## config.mk

```make
export PLATFORM = asap7
export DESIGN_NAME = mem_access_unit
export DESIGN_NICKNAME = d
export VERILOG_FILES = /design/src/rtl/mem_pkg.sv /design/src/rtl/mem_req_fifo.sv /design/src/rtl/mem_access_unit.sv
export SDC_FILE = /design/constraint.sdc
export NUM_CORES = 1
export LEC_CHECK = 0
export BUFFER_PORTS_ARGS = -buffer_cell BUFx2_ASAP7_75t_R
export CORE_ASPECT_RATIO = 0.6
export CORE_MARGIN = 1.5
export CORE_UTILIZATION = 54
export CORNER = TC
export DETAILED_ROUTE_END_ITERATION = 7
export GPL_ROUTABILITY_DRIVEN = 0
export PLACE_DENSITY = 0.89
export SKIP_CTS_REPAIR_TIMING = 1
export SYNTH_ARGS = -nofsm -noshare
export SYNTH_HDL_FRONTEND = slang
export SYNTH_SLANG_ARGS = --single-unit
```

## constraint.sdc

```tcl
# times in ps, capacitances in fF
create_clock -name clk -period 310 [get_ports clk]
set_input_delay 31 -clock clk [delete_from_list [all_inputs] [get_ports clk]]
set_output_delay 31 -clock clk [all_outputs]
set_load 5 [all_outputs]
```

## src/rtl/mem_pkg.sv

```systemverilog
// Shared types and defaults for the MEM-stage load/store initiator.
package mem_pkg;

  // Default widths and timeout of the memory interface
  localparam int MEM_ADDR_W  = 22;
  localparam int MEM_DATA_W  = 32;
  localparam int MEM_TAG_W   = 3;
  localparam int MEM_TIMEOUT = 255;

  // One queued load/store request
  typedef struct packed {
    logic                  we;
    logic [MEM_ADDR_W-1:0] addr;
    logic [MEM_DATA_W-1:0] wdata;
    logic [MEM_TAG_W-1:0]  tag;
  } req_t;

  // Transaction sequencer states
  typedef enum logic [1:0] {
    IDLE = 2'd0,
    BUSY = 2'd1,
    RESP = 2'd2
  } state_e;

endpackage

```

## src/rtl/mem_req_fifo.sv

```systemverilog
// In-order request queue. Pointers carry one extra wrap bit so that
// full and empty are told apart without an occupancy counter.
module mem_req_fifo
  import mem_pkg::*;
#(
  parameter int  FIFO_DEPTH = 4,
  parameter type T          = req_t
) (
  input  logic clk,
  input  logic rst,
  input  logic push,
  input  T     push_data,
  input  logic pop,
  output T     pop_data,
  output logic full,
  output logic empty
);

  localparam int PTR_W = $clog2(FIFO_DEPTH);

  T                 store_q [FIFO_DEPTH];
  logic [PTR_W:0]   wr_ptr_q, wr_ptr_d;
  logic [PTR_W:0]   rd_ptr_q, rd_ptr_d;
  logic             push_ok;
  logic             pop_ok;

  assign full  = (wr_ptr_q[PTR_W] != rd_ptr_q[PTR_W]) &&
                 (wr_ptr_q[PTR_W-1:0] == rd_ptr_q[PTR_W-1:0]);
  assign empty = (wr_ptr_q == rd_ptr_q);

  // Refuse writes into a full queue even when a pop happens on the same edge
  assign push_ok = push && !full;
  assign pop_ok  = pop && !empty;

  // Head entry is presented combinationally so the consumer registers it on pop
  assign pop_data = store_q[rd_ptr_q[PTR_W-1:0]];

  // Next-pointer computation
  always_comb begin
    wr_ptr_d = wr_ptr_q;
    rd_ptr_d = rd_ptr_q;
    if (push_ok) wr_ptr_d = wr_ptr_q + (PTR_W+1)'(1);
    if (pop_ok)  rd_ptr_d = rd_ptr_q + (PTR_W+1)'(1);
  end

  // Pointer registers; reset empties the queue
  always_ff @(posedge clk or posedge rst) begin
    if (rst) begin
      wr_ptr_q <= '0;
      rd_ptr_q <= '0;
    end else begin
      wr_ptr_q <= wr_ptr_d;
      rd_ptr_q <= rd_ptr_d;
    end
  end

  // Entry storage; contents need no reset because the pointers gate them
  always_ff @(posedge clk) begin
    if (push_ok) store_q[wr_ptr_q[PTR_W-1:0]] <= push_data;
  end

endmodule

```

## src/rtl/mem_access_unit.sv

```systemverilog
// MEM-stage load/store initiator: queues requests, runs one req/ack
// memory transaction at a time, and returns a tagged one-cycle response.
module mem_access_unit
  import mem_pkg::*;
#(
  parameter int ADDR_W     = MEM_ADDR_W,
  parameter int DATA_W     = MEM_DATA_W,
  parameter int TAG_W      = MEM_TAG_W,
  parameter int FIFO_DEPTH = 4,
  parameter int TIMEOUT    = MEM_TIMEOUT
) (
  input  logic              clk,
  input  logic              rst,
  input  logic              req_valid,
  output logic              req_ready,
  input  logic              req_we,
  input  logic [ADDR_W-1:0] req_addr,
  input  logic [DATA_W-1:0] req_wdata,
  input  logic [TAG_W-1:0]  req_tag,
  output logic              resp_valid,
  output logic [DATA_W-1:0] resp_rdata,
  output logic [TAG_W-1:0]  resp_tag,
  output logic              resp_err,
  output logic              mem_req,
  output logic              mem_we,
  output logic [ADDR_W-1:0] mem_addr,
  output logic [DATA_W-1:0] mem_wdata,
  input  logic              mem_ack,
  input  logic [DATA_W-1:0] mem_rdata
);

  // Request layout sized by this instance's parameters
  typedef struct packed {
    logic              we;
    logic [ADDR_W-1:0] addr;
    logic [DATA_W-1:0] wdata;
    logic [TAG_W-1:0]  tag;
  } req_local_t;

  localparam logic [7:0] TIMEOUT_CNT = 8'(TIMEOUT);

  req_local_t        push_req;
  req_local_t        head_req;
  logic              fifo_full;
  logic              fifo_empty;
  logic              fifo_pop;

  state_e            state_q, state_d;
  logic [7:0]        wait_cnt_q, wait_cnt_d;
  logic              mem_req_q, mem_req_d;
  logic              mem_we_q, mem_we_d;
  logic [ADDR_W-1:0] mem_addr_q, mem_addr_d;
  logic [DATA_W-1:0] mem_wdata_q, mem_wdata_d;
  logic [TAG_W-1:0]  mem_tag_q, mem_tag_d;
  logic              resp_valid_q, resp_valid_d;
  logic [DATA_W-1:0] resp_rdata_q, resp_rdata_d;
  logic [TAG_W-1:0]  resp_tag_q, resp_tag_d;
  logic              resp_err_q, resp_err_d;

  assign push_req  = {req_we, req_addr, req_wdata, req_tag};
  assign req_ready = !fifo_full;

  mem_req_fifo #(
    .FIFO_DEPTH (FIFO_DEPTH),
    .T          (req_local_t)
  ) u_fifo (
    .clk       (clk),
    .rst       (rst),
    .push      (req_valid),
    .push_data (push_req),
    .pop       (fifo_pop),
    .pop_data  (head_req),
    .full      (fifo_full),
    .empty     (fifo_empty)
  );

  // Next-state and output decode of the transaction sequencer
  always_comb begin
    state_d      = state_q;
    wait_cnt_d   = wait_cnt_q;
    mem_req_d    = mem_req_q;
    mem_we_d     = mem_we_q;
    mem_addr_d   = mem_addr_q;
    mem_wdata_d  = mem_wdata_q;
    mem_tag_d    = mem_tag_q;
    resp_valid_d = 1'b0;
    resp_rdata_d = resp_rdata_q;
    resp_tag_d   = resp_tag_q;
    resp_err_d   = resp_err_q;
    fifo_pop     = 1'b0;

    case (state_q)
      IDLE: begin
        if (!fifo_empty) begin
          fifo_pop    = 1'b1;
          mem_req_d   = 1'b1;
          mem_we_d    = head_req.we;
          mem_addr_d  = head_req.addr;
          mem_wdata_d = head_req.wdata;
          mem_tag_d   = head_req.tag;
          wait_cnt_d  = 8'd0;
          state_d     = BUSY;
        end
      end
      BUSY: begin
        // An ack wins over a timeout that would expire on the same edge
        if (mem_ack) begin
          mem_req_d    = 1'b0;
          resp_valid_d = 1'b1;
          resp_rdata_d = mem_we_q ? '0 : mem_rdata;
          resp_tag_d   = mem_tag_q;
          resp_err_d   = 1'b0;
          state_d      = RESP;
        end else if (wait_cnt_q + 8'd1 == TIMEOUT_CNT) begin
          mem_req_d    = 1'b0;
          resp_valid_d = 1'b1;
          resp_rdata_d = '0;
          resp_tag_d   = mem_tag_q;
          resp_err_d   = 1'b1;
          state_d      = RESP;
        end else begin
          wait_cnt_d = wait_cnt_q + 8'd1;
        end
      end
      RESP: begin
        state_d = IDLE;
      end
      default: begin
        state_d   = IDLE;
        mem_req_d = 1'b0;
      end
    endcase
  end

  // Sequencer state and registered outputs; reset aborts any transaction
  always_ff @(posedge clk or posedge rst) begin
    if (rst) begin
      state_q      <= IDLE;
      wait_cnt_q   <= 8'd0;
      mem_req_q    <= 1'b0;
      mem_we_q     <= 1'b0;
      mem_addr_q   <= '0;
      mem_wdata_q  <= '0;
      mem_tag_q    <= '0;
      resp_valid_q <= 1'b0;
      resp_rdata_q <= '0;
      resp_tag_q   <= '0;
      resp_err_q   <= 1'b0;
    end else begin
      state_q      <= state_d;
      wait_cnt_q   <= wait_cnt_d;
      mem_req_q    <= mem_req_d;
      mem_we_q     <= mem_we_d;
      mem_addr_q   <= mem_addr_d;
      mem_wdata_q  <= mem_wdata_d;
      mem_tag_q    <= mem_tag_d;
      resp_valid_q <= resp_valid_d;
      resp_rdata_q <= resp_rdata_d;
      resp_tag_q   <= resp_tag_d;
      resp_err_q   <= resp_err_d;
    end
  end

  assign mem_req    = mem_req_q;
  assign mem_we     = mem_we_q;
  assign mem_addr   = mem_addr_q;
  assign mem_wdata  = mem_wdata_q;
  assign resp_valid = resp_valid_q;
  assign resp_rdata = resp_rdata_q;
  assign resp_tag   = resp_tag_q;
  assign resp_err   = resp_err_q;

endmodule

```

; Yosys cells after proc, flatten, opt, wreduce, memory -nomap -nowiden
; Memories as Yosys holds them, arrays and structs flattened. A register that Yosys moved wholly into a read port is not among the register bits.
; Cells that the tools add are included.
[totals]
mem_count = 1
ram_bits = 232
in_bits = 94
register_bits = 54
[op_classes]
muxes = 26
reduce_logical = 13
eq_ne = 10
bitwise = 2
addsub = 3
[memory_table]
columns = memory, words, width, read_ports, rd_ports_with_merged_regs, write_ports, line_no
row1 = u_fifo.store_q, 4, 58, 1, 1, 1, mem_req_fifo.sv:21  ; T store_q [FIFO_DEPTH];
[ops]
columns = cell, n
row1 = $mux 32, 3
row2 = $mux 8, 3
row3 = $pmux 8 s2, 1
row4 = $mux 1, 12
row5 = $add 8x1->8 const B, 1
row6 = $eq 8x8->1 const B, 1
row7 = $add 3x1->3 const B, 2
row8 = $mux 2, 3
row9 = $mux 3, 2
row10 = $ne 2x2->1 const B, 3
row11 = $reduce_and 2->1, 3
row12 = $pmux 2 s2, 1
row13 = $reduce_and 4->1, 1
row14 = $reduce_bool 2->1, 2
row15 = $eq 3x3->1, 1
row16 = $logic_and 1x1->1, 3
row17 = $ne 3x3->1 const B, 1
row18 = $pmux 1 s3, 1
row19 = $reduce_and 3->1, 1
row20 = $eq 2x1->1 const B, 1
row21 = $eq 2x2->1, 1
row22 = $eq 2x2->1 const B, 1
row23 = $logic_not 1->1, 2
row24 = $logic_not 2->1, 1
row25 = 2 further kinds, 3

; Depth between registers and ports, before layout
; Gate-level depths: netlist (run 1).
[depth]
depth_word = 6
ltp_mapped = 7
depth_no_buf = 5

; Cells and area by module
; A second synthesis (run 1) with hierarchy kept.
[unflattened]
hier_cells = 1780
hier_area_um2 = 228.819
[by_module_without_submodules]
columns = module, area_each_um2, instances, cells_per_inst
row1 = mem_req_fifo, 159.651, 1, 1307
row2 = mem_access_unit, 69.168, 1, 473

; Least setup slack after synthesis (run 1)
; No wires, ideal clock.
[synth_path]
path_type = register to register
from = reg u_fifo.rd_ptr_q[1]
to = mem u_fifo.store_q[0][10] in the netlist's numbering
path_slack_ps = 37.1
stages_incl_launch_ff = 8
n_path_buf = 3
arrival_ps = 252.9
period_less_slack_ps = 272.9
required_ps = 290.0
cell_sequence = DFFASRHQNx1 -> BUFx3 -> XOR2x1 -> OA31x2 -> BUFx6f -> BUFx2 -> AND4x1 -> AO21x1
[synth_via]
elab_chain_cells = 6
[synth_lines]
columns = item, line_no
row1 = from (decl), mem_req_fifo.sv:23  ; logic [PTR_W:0] rd_ptr_q, rd_ptr_d;
row2 = from (signal assigned), mem_req_fifo.sv:53  ; rd_ptr_q <= rd_ptr_d;
row3 = $eq 2x2->1, mem_req_fifo.sv:28  ; (wr_ptr_q[PTR_W-1:0] == rd_ptr_q[PTR_W-1:0]);
row4 = $logic_and 1x1->1, mem_req_fifo.sv:27  ; assign full = (wr_ptr_q[PTR_W] != rd_ptr_q[PTR_W]) &&
row5 = $logic_not 1->1, mem_req_fifo.sv:32  ; assign push_ok = push && !full;
row6 = $logic_and 1x1->1, mem_req_fifo.sv:32
row7 = $mux 1, mem_req_fifo.sv:59  ; if (push_ok) store_q[wr_ptr_q[PTR_W-1:0]] <= push_data;
row8 = $mux 1 (not written as such), mem_req_fifo.sv:59
row9 = to (decl), mem_req_fifo.sv:21
; No other way between the ends.

; Worst setup path in the final report (run 1)
[layout_path]
from = reg u_fifo.rd_ptr_q[1]
to = reg mem_addr_q[0] (netlist: mem_addr[0])
[layout_via]
elab_chain_cells = 3
[layout_lines]
columns = item, line_no
row1 = $eq 3x3->1, mem_req_fifo.sv:29  ; assign empty = (wr_ptr_q == rd_ptr_q);
row2 = $not 1->1 (no source line), n/a
row3 = $reduce_and 2->1 (no source line), n/a
row4 = to (signal assigned), mem_access_unit.sv:154  ; mem_addr_q <= mem_addr_d;
row5 = to (decl), mem_access_unit.sv:52  ; logic [ADDR_W-1:0] mem_addr_q, mem_addr_d;
; Parallel ways exist; a longest one is shown, timed or not.
; A chain may end at the register's enable or synchronous reset.

==> results.rst, run 1 <==
.. list-table::
   :header-rows: 1

   * - Metric
     - Value
   * - Effective utilization at floorplan
     - 54.65%
   * - DRT Wirelength
     - 5550 µm
   * - Number of core rows
     - 59
   * - Synthesized netlist cell count
     - 1816
   * - Kind of capture point of the worst setup path
     - flip-flop
   * - I/O Pins
     - 188
   * - Minimum period implied by the final worst setup slack
     - 329.6 ps
   * - Category of the critical setup timing path
     - flip-flop to flip-flop
   * - Nets
     - 2309
   * - Overall die area
     - 569.6 µm²
   * - Combinational family with the most area after synthesis
     - compound AO/OA/AOI/OAI gates
   * - Total area of multi-input combinational cells
     - 94.71 µm²
   * - Antenna Diode Count
     - 0
   * - Fmax achieved
     - 3034 MHz
   * - Worst slew pin tran
     - 290.9 ps
   * - Global Route Usage Sum
     - 10.56%
   * - Number of hold violations in the final report
     - 2
   * - Worst Setup SP
     - u_fifo.rd_ptr_q[1]$_DFFE_PP0P_
   * - Post-synthesis compound-gate area fraction
     - 20.27%
   * - Number of warnings printed during yosys synthesis
     - 1
   * - Sequential area share after synthesis
     - 47.22%
   * - Area of the mapped netlist
     - 233.2 µm²
   * - First-pass GRT wire length
     - 8070 µm
   * - Core Region
     - 426.7 µm²
   * - Pleak
     - 211.0 nW
   * - PnR Total Power
     - 0.007624 W
   * - Clk_skew
     - 10.02 ps
   * - CTS clock-pin slew for the worst setup and hold paths
     - 20 ps
   * - Final Worst Setup Slack
     - -19.63 ps
   * - Endpoint required time on the critical path
     - 393 ps
   * - Total iterations of the first detailed-routing run
     - 4
   * - Slew margin rel.
     - 9.102%
   * - Die span in x
     - 29.83 µm
   * - Via count of the first global-routing pass
     - 15510
   * - Mean instance size in the synthesized netlist
     - 0.1284 µm²
   * - Avg Vias per Cell
     - 7.798
   * - Total clock buffers created by CTS
     - 18
   * - Clock insertion delay at the later pin of the skew report
     - 90 ps
   * - Final-layout fill cell count
     - 2026
   * - Synth-to-Final Area Change
     - 16.64%
   * - CTS tree
     - done
   * - Port buffer count
     - 187
   * - Power density over cell area
     - 28030 mW/mm²
   * - Failing checks
     - negative hold slack, negative setup slack
   * - Routed wirelength normalized by instance count
     - 2.337 µm
   * - Worst path arrival time
     - 413 ps
   * - Half-perimeter wire length of the detailed placement result
     - 3350 µm
   * - Deepest clock path buffer count
     - 3
   * - Share of synthesized cell area in full adder, half adder and majority cells
     - 0%
   * - Htree depth
     - 1
   * - Overall overflow remaining after global route
     - 0
   * - Maximum vdd drop
     - 14.56 mV
   * - Detailed-route DRC error count
     - 0
   * - Maximum number of pins on one net before global-route repair
     - 169
   * - Count of routing violations after the opening detailed-route iteration
     - 647
   * - Count of pins over their slew limit
     - 0
   * - Fraction of final layout cells with drive strength greater than 1
     - 32.96%
   * - Max Fanout on Critical Path
     - 166
   * - Worst slack, placed
     - 7.412 ps
   * - Startpoint of the tightest hold check path
     - req_addr[10]
   * - Buffer cell driving the clock tree root
     - BUFx8_ASAP7_75t_R
   * - Hold Slack
     - -0.2642 ps
   * - Part of the cycle the worst path needs
     - 106.3%
   * - Critical path launch point type
     - flip-flop
   * - Number of violations of the max-capacitance limit
     - 0
   * - Via count
     - 18520
   * - Flip-flop and latch count after synthesis
     - 344
   * - Number of setup violations in the final report
     - 62
   * - Distinct cell type count after synthesis
     - 33
   * - Xor-xnor portion of the synthesized cell area
     - 0.7753%
   * - Die Y-Extent
     - 19.10 µm
   * - Simple-gate area share of the yosys netlist
     - 19.55%
   * - RSZ-0062 raised after global routing
     - yes
   * - Run status
     - complete, but fails checks
   * - Type of the tightest min-delay check
     - input pin to flip-flop
   * - Total clock sinks
     - 344
   * - Sequential cell area
     - 110.1 µm²
   * - Remaining antenna violation count after routing
     - 0
   * - Reg2Reg Launch Point
     - u_fifo.rd_ptr_q[1]$_DFFE_PP0P_
==> power breakdown <==
| group | switching [W] | internal (W) | leakage (nW) |
|---|---|---|---|
| combinational | 0.00220 | 0.00178 | 127 |
| clock | 0.000471 | 0.000476 | 11.5 |
| sequential | 0.000290 | 0.00241 | 72.5 |
| total | 0.00296 | 0.00466 | 211 |
==> worst paths after layout <==
kind	to	slack (ps)	cells past startpoint
worst max-delay path	mem_addr[0]$_DFFE_PP0P_	-20	5
worst min-delay path	u_fifo.store_q[1][45]$_DFFE_PP_	-0.3	4
worst max register to register	mem_addr[0]$_DFFE_PP0P_	-20	5
worst min register to register	resp_tag[0]$_DFFE_PP0P_	58	1
max in group asynchronous	mem_addr[20]$_DFFE_PP0P_	202	6
min in group asynchronous	resp_rdata[10]$_DFFE_PP0P_	9	5
==> synthesized netlist by cell type <==
master,number,area (µm²)
OR5x1_ASAP7_75t_R,2,0.2333
BUFx4f_ASAP7_75t_R,3,0.3499
INVx1_ASAP7_75t_R,347,15.18
OR3x1_ASAP7_75t_R,67,5.861
XNOR2x1_ASAP7_75t_R,2,0.3499
AND2x2_ASAP7_75t_R,5,0.4374
AOI22x1_ASAP7_75t_R,1,0.1458
AOI21x1_ASAP7_75t_R,4,0.4666
OR4x1_ASAP7_75t_R,60,6.124
AND5x1_ASAP7_75t_R,2,0.2333
XOR2x1_ASAP7_75t_R,1,0.1750
BUFx3_ASAP7_75t_R,22,1.925
OA211x2_ASAP7_75t_R,123,14.35
XOR2x2_ASAP7_75t_R,3,0.4811
NOR2x1_ASAP7_75t_R,4,0.3499
AO21x1_ASAP7_75t_R,211,18.46
XNOR2x2_ASAP7_75t_R,5,0.8019
AND4x1_ASAP7_75t_R,209,21.33
DFFASRHQNx1_ASAP7_75t_R,112,42.46
AND3x1_ASAP7_75t_R,4,0.3499
AO221x1_ASAP7_75t_R,2,0.2916
AO32x1_ASAP7_75t_R,3,0.3499
OA21x2_ASAP7_75t_R,118,12.04
NAND2x1_ASAP7_75t_R,119,10.41
NOR3x1_ASAP7_75t_R,1,0.1604
TIEHIx1_ASAP7_75t_R,1,0.04374
OR2x2_ASAP7_75t_R,1,0.08748
AO31x2_ASAP7_75t_R,2,0.4666
OA31x2_ASAP7_75t_R,1,0.2187
BUFx6f_ASAP7_75t_R,5,0.7290
DFFHQNx1_ASAP7_75t_R,232,67.65
BUFx2_ASAP7_75t_R,140,10.21
OAI21x1_ASAP7_75t_R,4,0.4666
==> critical path, cell delays in order (launching register included) <==
cell	delay (ps)
DFFASRHQNx1_ASAP7_75t_R	61
BUFx6f_ASAP7_75t_R	26
BUFx24_ASAP7_75t_R	34
OA211x2_ASAP7_75t_R	77
OR3x1_ASAP7_75t_R	32
OA21x2_ASAP7_75t_R	19
==> area by class of cell <==
type	count	area share, %
Sequential cell	344	40.48
Inverter	347	5.607
Clock inverter	9	0.4396
Multi-Input combinational cell	954	34.82
Tap cell	148	1.587
Timing Repair Buffer	438	12.79
Clock buffer	23	2.466
Tie cell	112	1.801
==> placed cells by master (no fill, tap or decap), drive strengths merged, types with 5 or more instances in the layout <==
cell type    n
NAND2      119
OA21       118
AND4       209
INV        354
AND2         5
BUF        461
XNOR2        7
OR3         67
AO21       211
OR4         60
DFFASRHQN  112
DFFHQN     232
TIEHI      112
OA211      123
==> registers in the layout, indices dropped and copies added, names as in the netlist <==
name,count
u_fifo.store_q,232
mem_wdata,32
resp_rdata,32
mem_addr,22
wait_cnt_q,8
mem_tag_q,3
resp_tag,3
u_fifo.rd_ptr_q,3
u_fifo.wr_ptr_q,3
state_q,2
mem_req,1
mem_we,1
resp_err,1
resp_valid,1
==> per-stage QoR <==
step           TNS (ps)  cells  util (%)  cell area (µm²)  hold WS, ps
2_1_floorplan         0   1927         -            238.0        50.16
4_1_cts          -30.01   2171     60.11            256.5       -40.08
3_5_place_dp          0   2139     58.26            248.6        55.86
5_1_grt          -687.5   2375     63.74            272.0      -0.3286
6_report         -639.5   2375     63.74            272.0      -0.2642
3_3_place_gp          0   2139     58.26            248.6        58.73
==> cells by family after synthesis <==
| kind of cell | Yosys count |
|---|---|
| xor+xnor | 11 |
| flops | 344 |
| other cells | 1 |
| compound gates | 469 |
| buf+inv | 517 |
| simple gates | 474 |
==> metal layers <==
metal | GRT usage (%) | share of wire, % | vias to the layer above | routed length, µm
M7 | 0 | 0 | - | 0
M6 | 0 | 0 | 0 | 0
M5 | 2.566 | 3.3 | 0 | 182
M4 | 2.635 | 14 | 198 | 774
M3 | 20.65 | 49 | 1638 | 2701
M2 | 25.81 | 34 | 9834 | 1891
M1 | - | - | 6850 | -
No activity file was read; power rests on OpenSTA's default activity.
==> run 2: changes to the inputs <==
--- a/config.mk
+++ b/config.mk
@@ -6,7 +6,6 @@
 export NUM_CORES = 1
 export LEC_CHECK = 0
 export BUFFER_PORTS_ARGS = -buffer_cell BUFx2_ASAP7_75t_R
-export CORE_ASPECT_RATIO = 0.6
 export CORE_MARGIN = 1.5
 export CORE_UTILIZATION = 54
 export CORNER = TC
==> constraint.sdc (replaced) <==
# times in ps, capacitances in fF
create_clock -name clk -period 310 [get_ports clk]
set_input_delay 46.5 -clock clk [delete_from_list [all_inputs] [get_ports clk]]
set_output_delay 46.5 -clock clk [all_outputs]
set_load 5 [all_outputs]
==> results.rst, run 2 (same netlist as run 1, synthesis figures left out) <==
.. list-table::
   :header-rows: 1

   * - Metric
     - Value
   * - DRT Wirelength
     - 5571 µm
   * - Sum of M4 wire segment lengths after detailed routing
     - 804 µm
   * - First-pass GRT wire length
     - 8089 µm
   * - Half-perimeter wire length of the detailed placement result
     - 3284 µm
   * - Overall overflow remaining after global route
     - 0
   * - Most frequent cells in the layout
     - BUFx2_ASAP7_75t_R (381), INVx1_ASAP7_75t_R (343), DFFHQNx1_ASAP7_75t_R (232), AO21x1_ASAP7_75t_R (211), AND4x1_ASAP7_75t_R (209)
   * - Kind of capture point of the worst setup path
     - flip-flop
   * - Total clock buffers created by CTS
     - 41
   * - Number of setup violations in the final report
     - 256
   * - Uppermost layer routed
     - M6
   * - Slew margin rel.
     - 4.134%
   * - Flip-flop count of the largest register, all copies and words added
     - 232
   * - Number of core rows
     - 76
   * - Worst slew pin tran
     - 306.8 ps
   * - Fmax achieved
     - 2641 MHz
   * - Synth-to-Final Area Change
     - 17.88%
   * - CTS clock-pin slew for the worst setup and hold paths
     - 17 ps
   * - RSZ-0062 raised after global routing
     - yes
   * - Share of total power consumed by net switching
     - 37.70%
   * - Power density over cell area
     - 28600 mW/mm²
   * - Buffer cell driving the clock tree root
     - BUFx4_ASAP7_75t_R
   * - Worst path arrival time
     - 461 ps
   * - Global Route Usage Sum
     - 10.84%
   * - Cell internal pwr
     - 0.004897 W
   * - Number of hold violations in the final report
     - 0
   * - Pleak
     - 213.6 nW
   * - Overall die area
     - 565.5 µm²
   * - Slowest cell on crit path
     - DFFASRHQNx1_ASAP7_75t_R
   * - Fraction of final layout cells with drive strength greater than 1
     - 33.91%
   * - Port buffer count
     - 187
   * - Failing checks
     - negative setup slack
   * - Sequential share of power
     - 34.4%
   * - Remaining antenna violation count after routing
     - 0
   * - Number of violations of the max-capacitance limit
     - 0
   * - Final non-filler cell total
     - 2414
   * - Critical path launch point type
     - flip-flop
   * - CTS tree
     - done
   * - Minimum period implied by the final worst setup slack
     - 378.6 ps
   * - Proportion of power drawn by combinational gates
     - 50.8%
   * - Routed wirelength normalized by instance count
     - 2.308 µm
   * - Sum of M3 wire segment lengths after detailed routing
     - 2756 µm
   * - Category of the critical setup timing path
     - flip-flop to flip-flop
   * - Clk_skew
     - 9.540 ps
   * - Clock insertion delay at the later pin of the skew report
     - 102 ps
   * - Via count
     - 18630
   * - Switching power
     - 0.002963 W
   * - Clock network fraction of total power
     - 14.8%
   * - Total instance count after detailed placement
     - 2148
   * - I/O Pins
     - 188
   * - Max Fanout on Critical Path
     - 114
   * - Antenna Diode Count
     - 0
   * - Effective utilization at floorplan
     - 54.80%
   * - CP max stage delay
     - 72 ps
   * - Cell depth of the worst hold path
     - 4
   * - Avg Vias per Cell
     - 7.717
   * - Type of the tightest min-delay check
     - input pin to flip-flop
   * - Maximum number of pins on one net before global-route repair
     - 115
   * - Nets
     - 2326
   * - Most frequent standard cell in the layout excluding fill and tap cells
     - BUFx2_ASAP7_75t_R
   * - Cells along the critical path
     - BUFx10 -> INVx2 -> AND3x1 -> BUFx6f -> OA21x2
   * - Part of the cycle the worst path needs
     - 122.1%
   * - Die Y-Extent
     - 23.78 µm
   * - Run status
     - complete, but fails checks
   * - Count of pins over their slew limit
     - 0
   * - Htree depth
     - 2
   * - PnR Total Power
     - 0.007860 W
   * - M2 wire length
     - 1812 µm
   * - Die span in x
     - 23.78 µm
   * - Via count of the first global-routing pass
     - 15610
   * - Final Worst Setup Slack
     - -68.65 ps
   * - Endpoint required time on the critical path
     - 393 ps
   * - Total iterations of the first detailed-routing run
     - 7
   * - Count of routing violations after the opening detailed-route iteration
     - 717
   * - Worst slack, placed
     - 6.205 ps
   * - Maximum vdd drop
     - 12.32 mV
   * - Sum of negative setup slack
     - -12622 ps
   * - Total clock sinks
     - 344
   * - Core Region
     - 425.5 µm²
   * - Area after detailed placement
     - 249.0 µm²
   * - Deepest clock path buffer count
     - 3
   * - Detailed-route DRC error count
     - 0
   * - Number of cells on the worst reg-to-reg path
     - 5
   * - Summed area of non-filler cells in the final layout
     - 274.9 µm²
==> run 2: final cells by class <==
| cell class | instances | area, µm² |
|---|---|---|
| tie cells | 112 | 4.899 |
| flip-flops and latches | 344 | 110.1 |
| clock inverters | 2 | 0.1458 |
| fillers | 1931 | 150.6 |
| repair buffers | 432 | 34.04 |
| well taps | 152 | 4.432 |
| inverters | 347 | 15.25 |
| clock buffers | 71 | 11.34 |
| multi-input cells | 954 | 94.64 |
==> run 2: path summary, 6_finish.rpt <==
check                                                    start                         endpoint  slack [ps]
worst max register to register  u_fifo.wr_ptr_q[0]$_DFFE_PP0P_   u_fifo.store_q[3][2]$_DFFE_PP_         -69
max in group asynchronous                                  rst         mem_tag_q[0]$_DFFE_PP0P_         202
worst min register to register         resp_tag[2]$_DFFE_PP0P_          resp_tag[2]$_DFFE_PP0P_          58
worst max-delay path            u_fifo.wr_ptr_q[0]$_DFFE_PP0P_   u_fifo.store_q[3][2]$_DFFE_PP_         -69
worst min-delay path                              req_wdata[7]  u_fifo.store_q[0][10]$_DFFE_PP_           6
min in group asynchronous                                  rst        mem_wdata[21]$_DFFE_PP0P_          16
==> run 2: per-layer routing <==
layer  GRT usage, %  up-vias
M7                0        -
M6                0        0
M5            3.465        4
M4            3.140      191
M3            21.24     1722
M2            25.41     9810
M1                -     6901
==> run 2: critical path: cells and delay by family, from the launching register on <==
kind,cells,cell delay [ps]
DFF,1,72
and+or+nand+nor,1,43
buffers and inverters,3,125
AOI/OAI and AO/OA,1,33
==> run 2: power groups by stage <==
stage | clock network [W] | registers, W | logic [W]
floorplan | 0 | 0.00271 | 0.00336
global placement | 0 | 0.00274 | 0.00379
detailed placement | 0 | 0.00275 | 0.00385
CTS | 0.00117 | 0.00270 | 0.00387
global route | 0.00121 | 0.00273 | 0.00414
finish | 0.00117 | 0.00270 | 0.00399
==> run 2: metrics by stage <==
step	hold slack (ps)	util, %
detailed placement	58.54	58.51
finish	5.685	64.60
CTS	-34.27	61.21
global route	-0.01055	64.60
global placement	57.95	58.51
floorplan	56.03	-
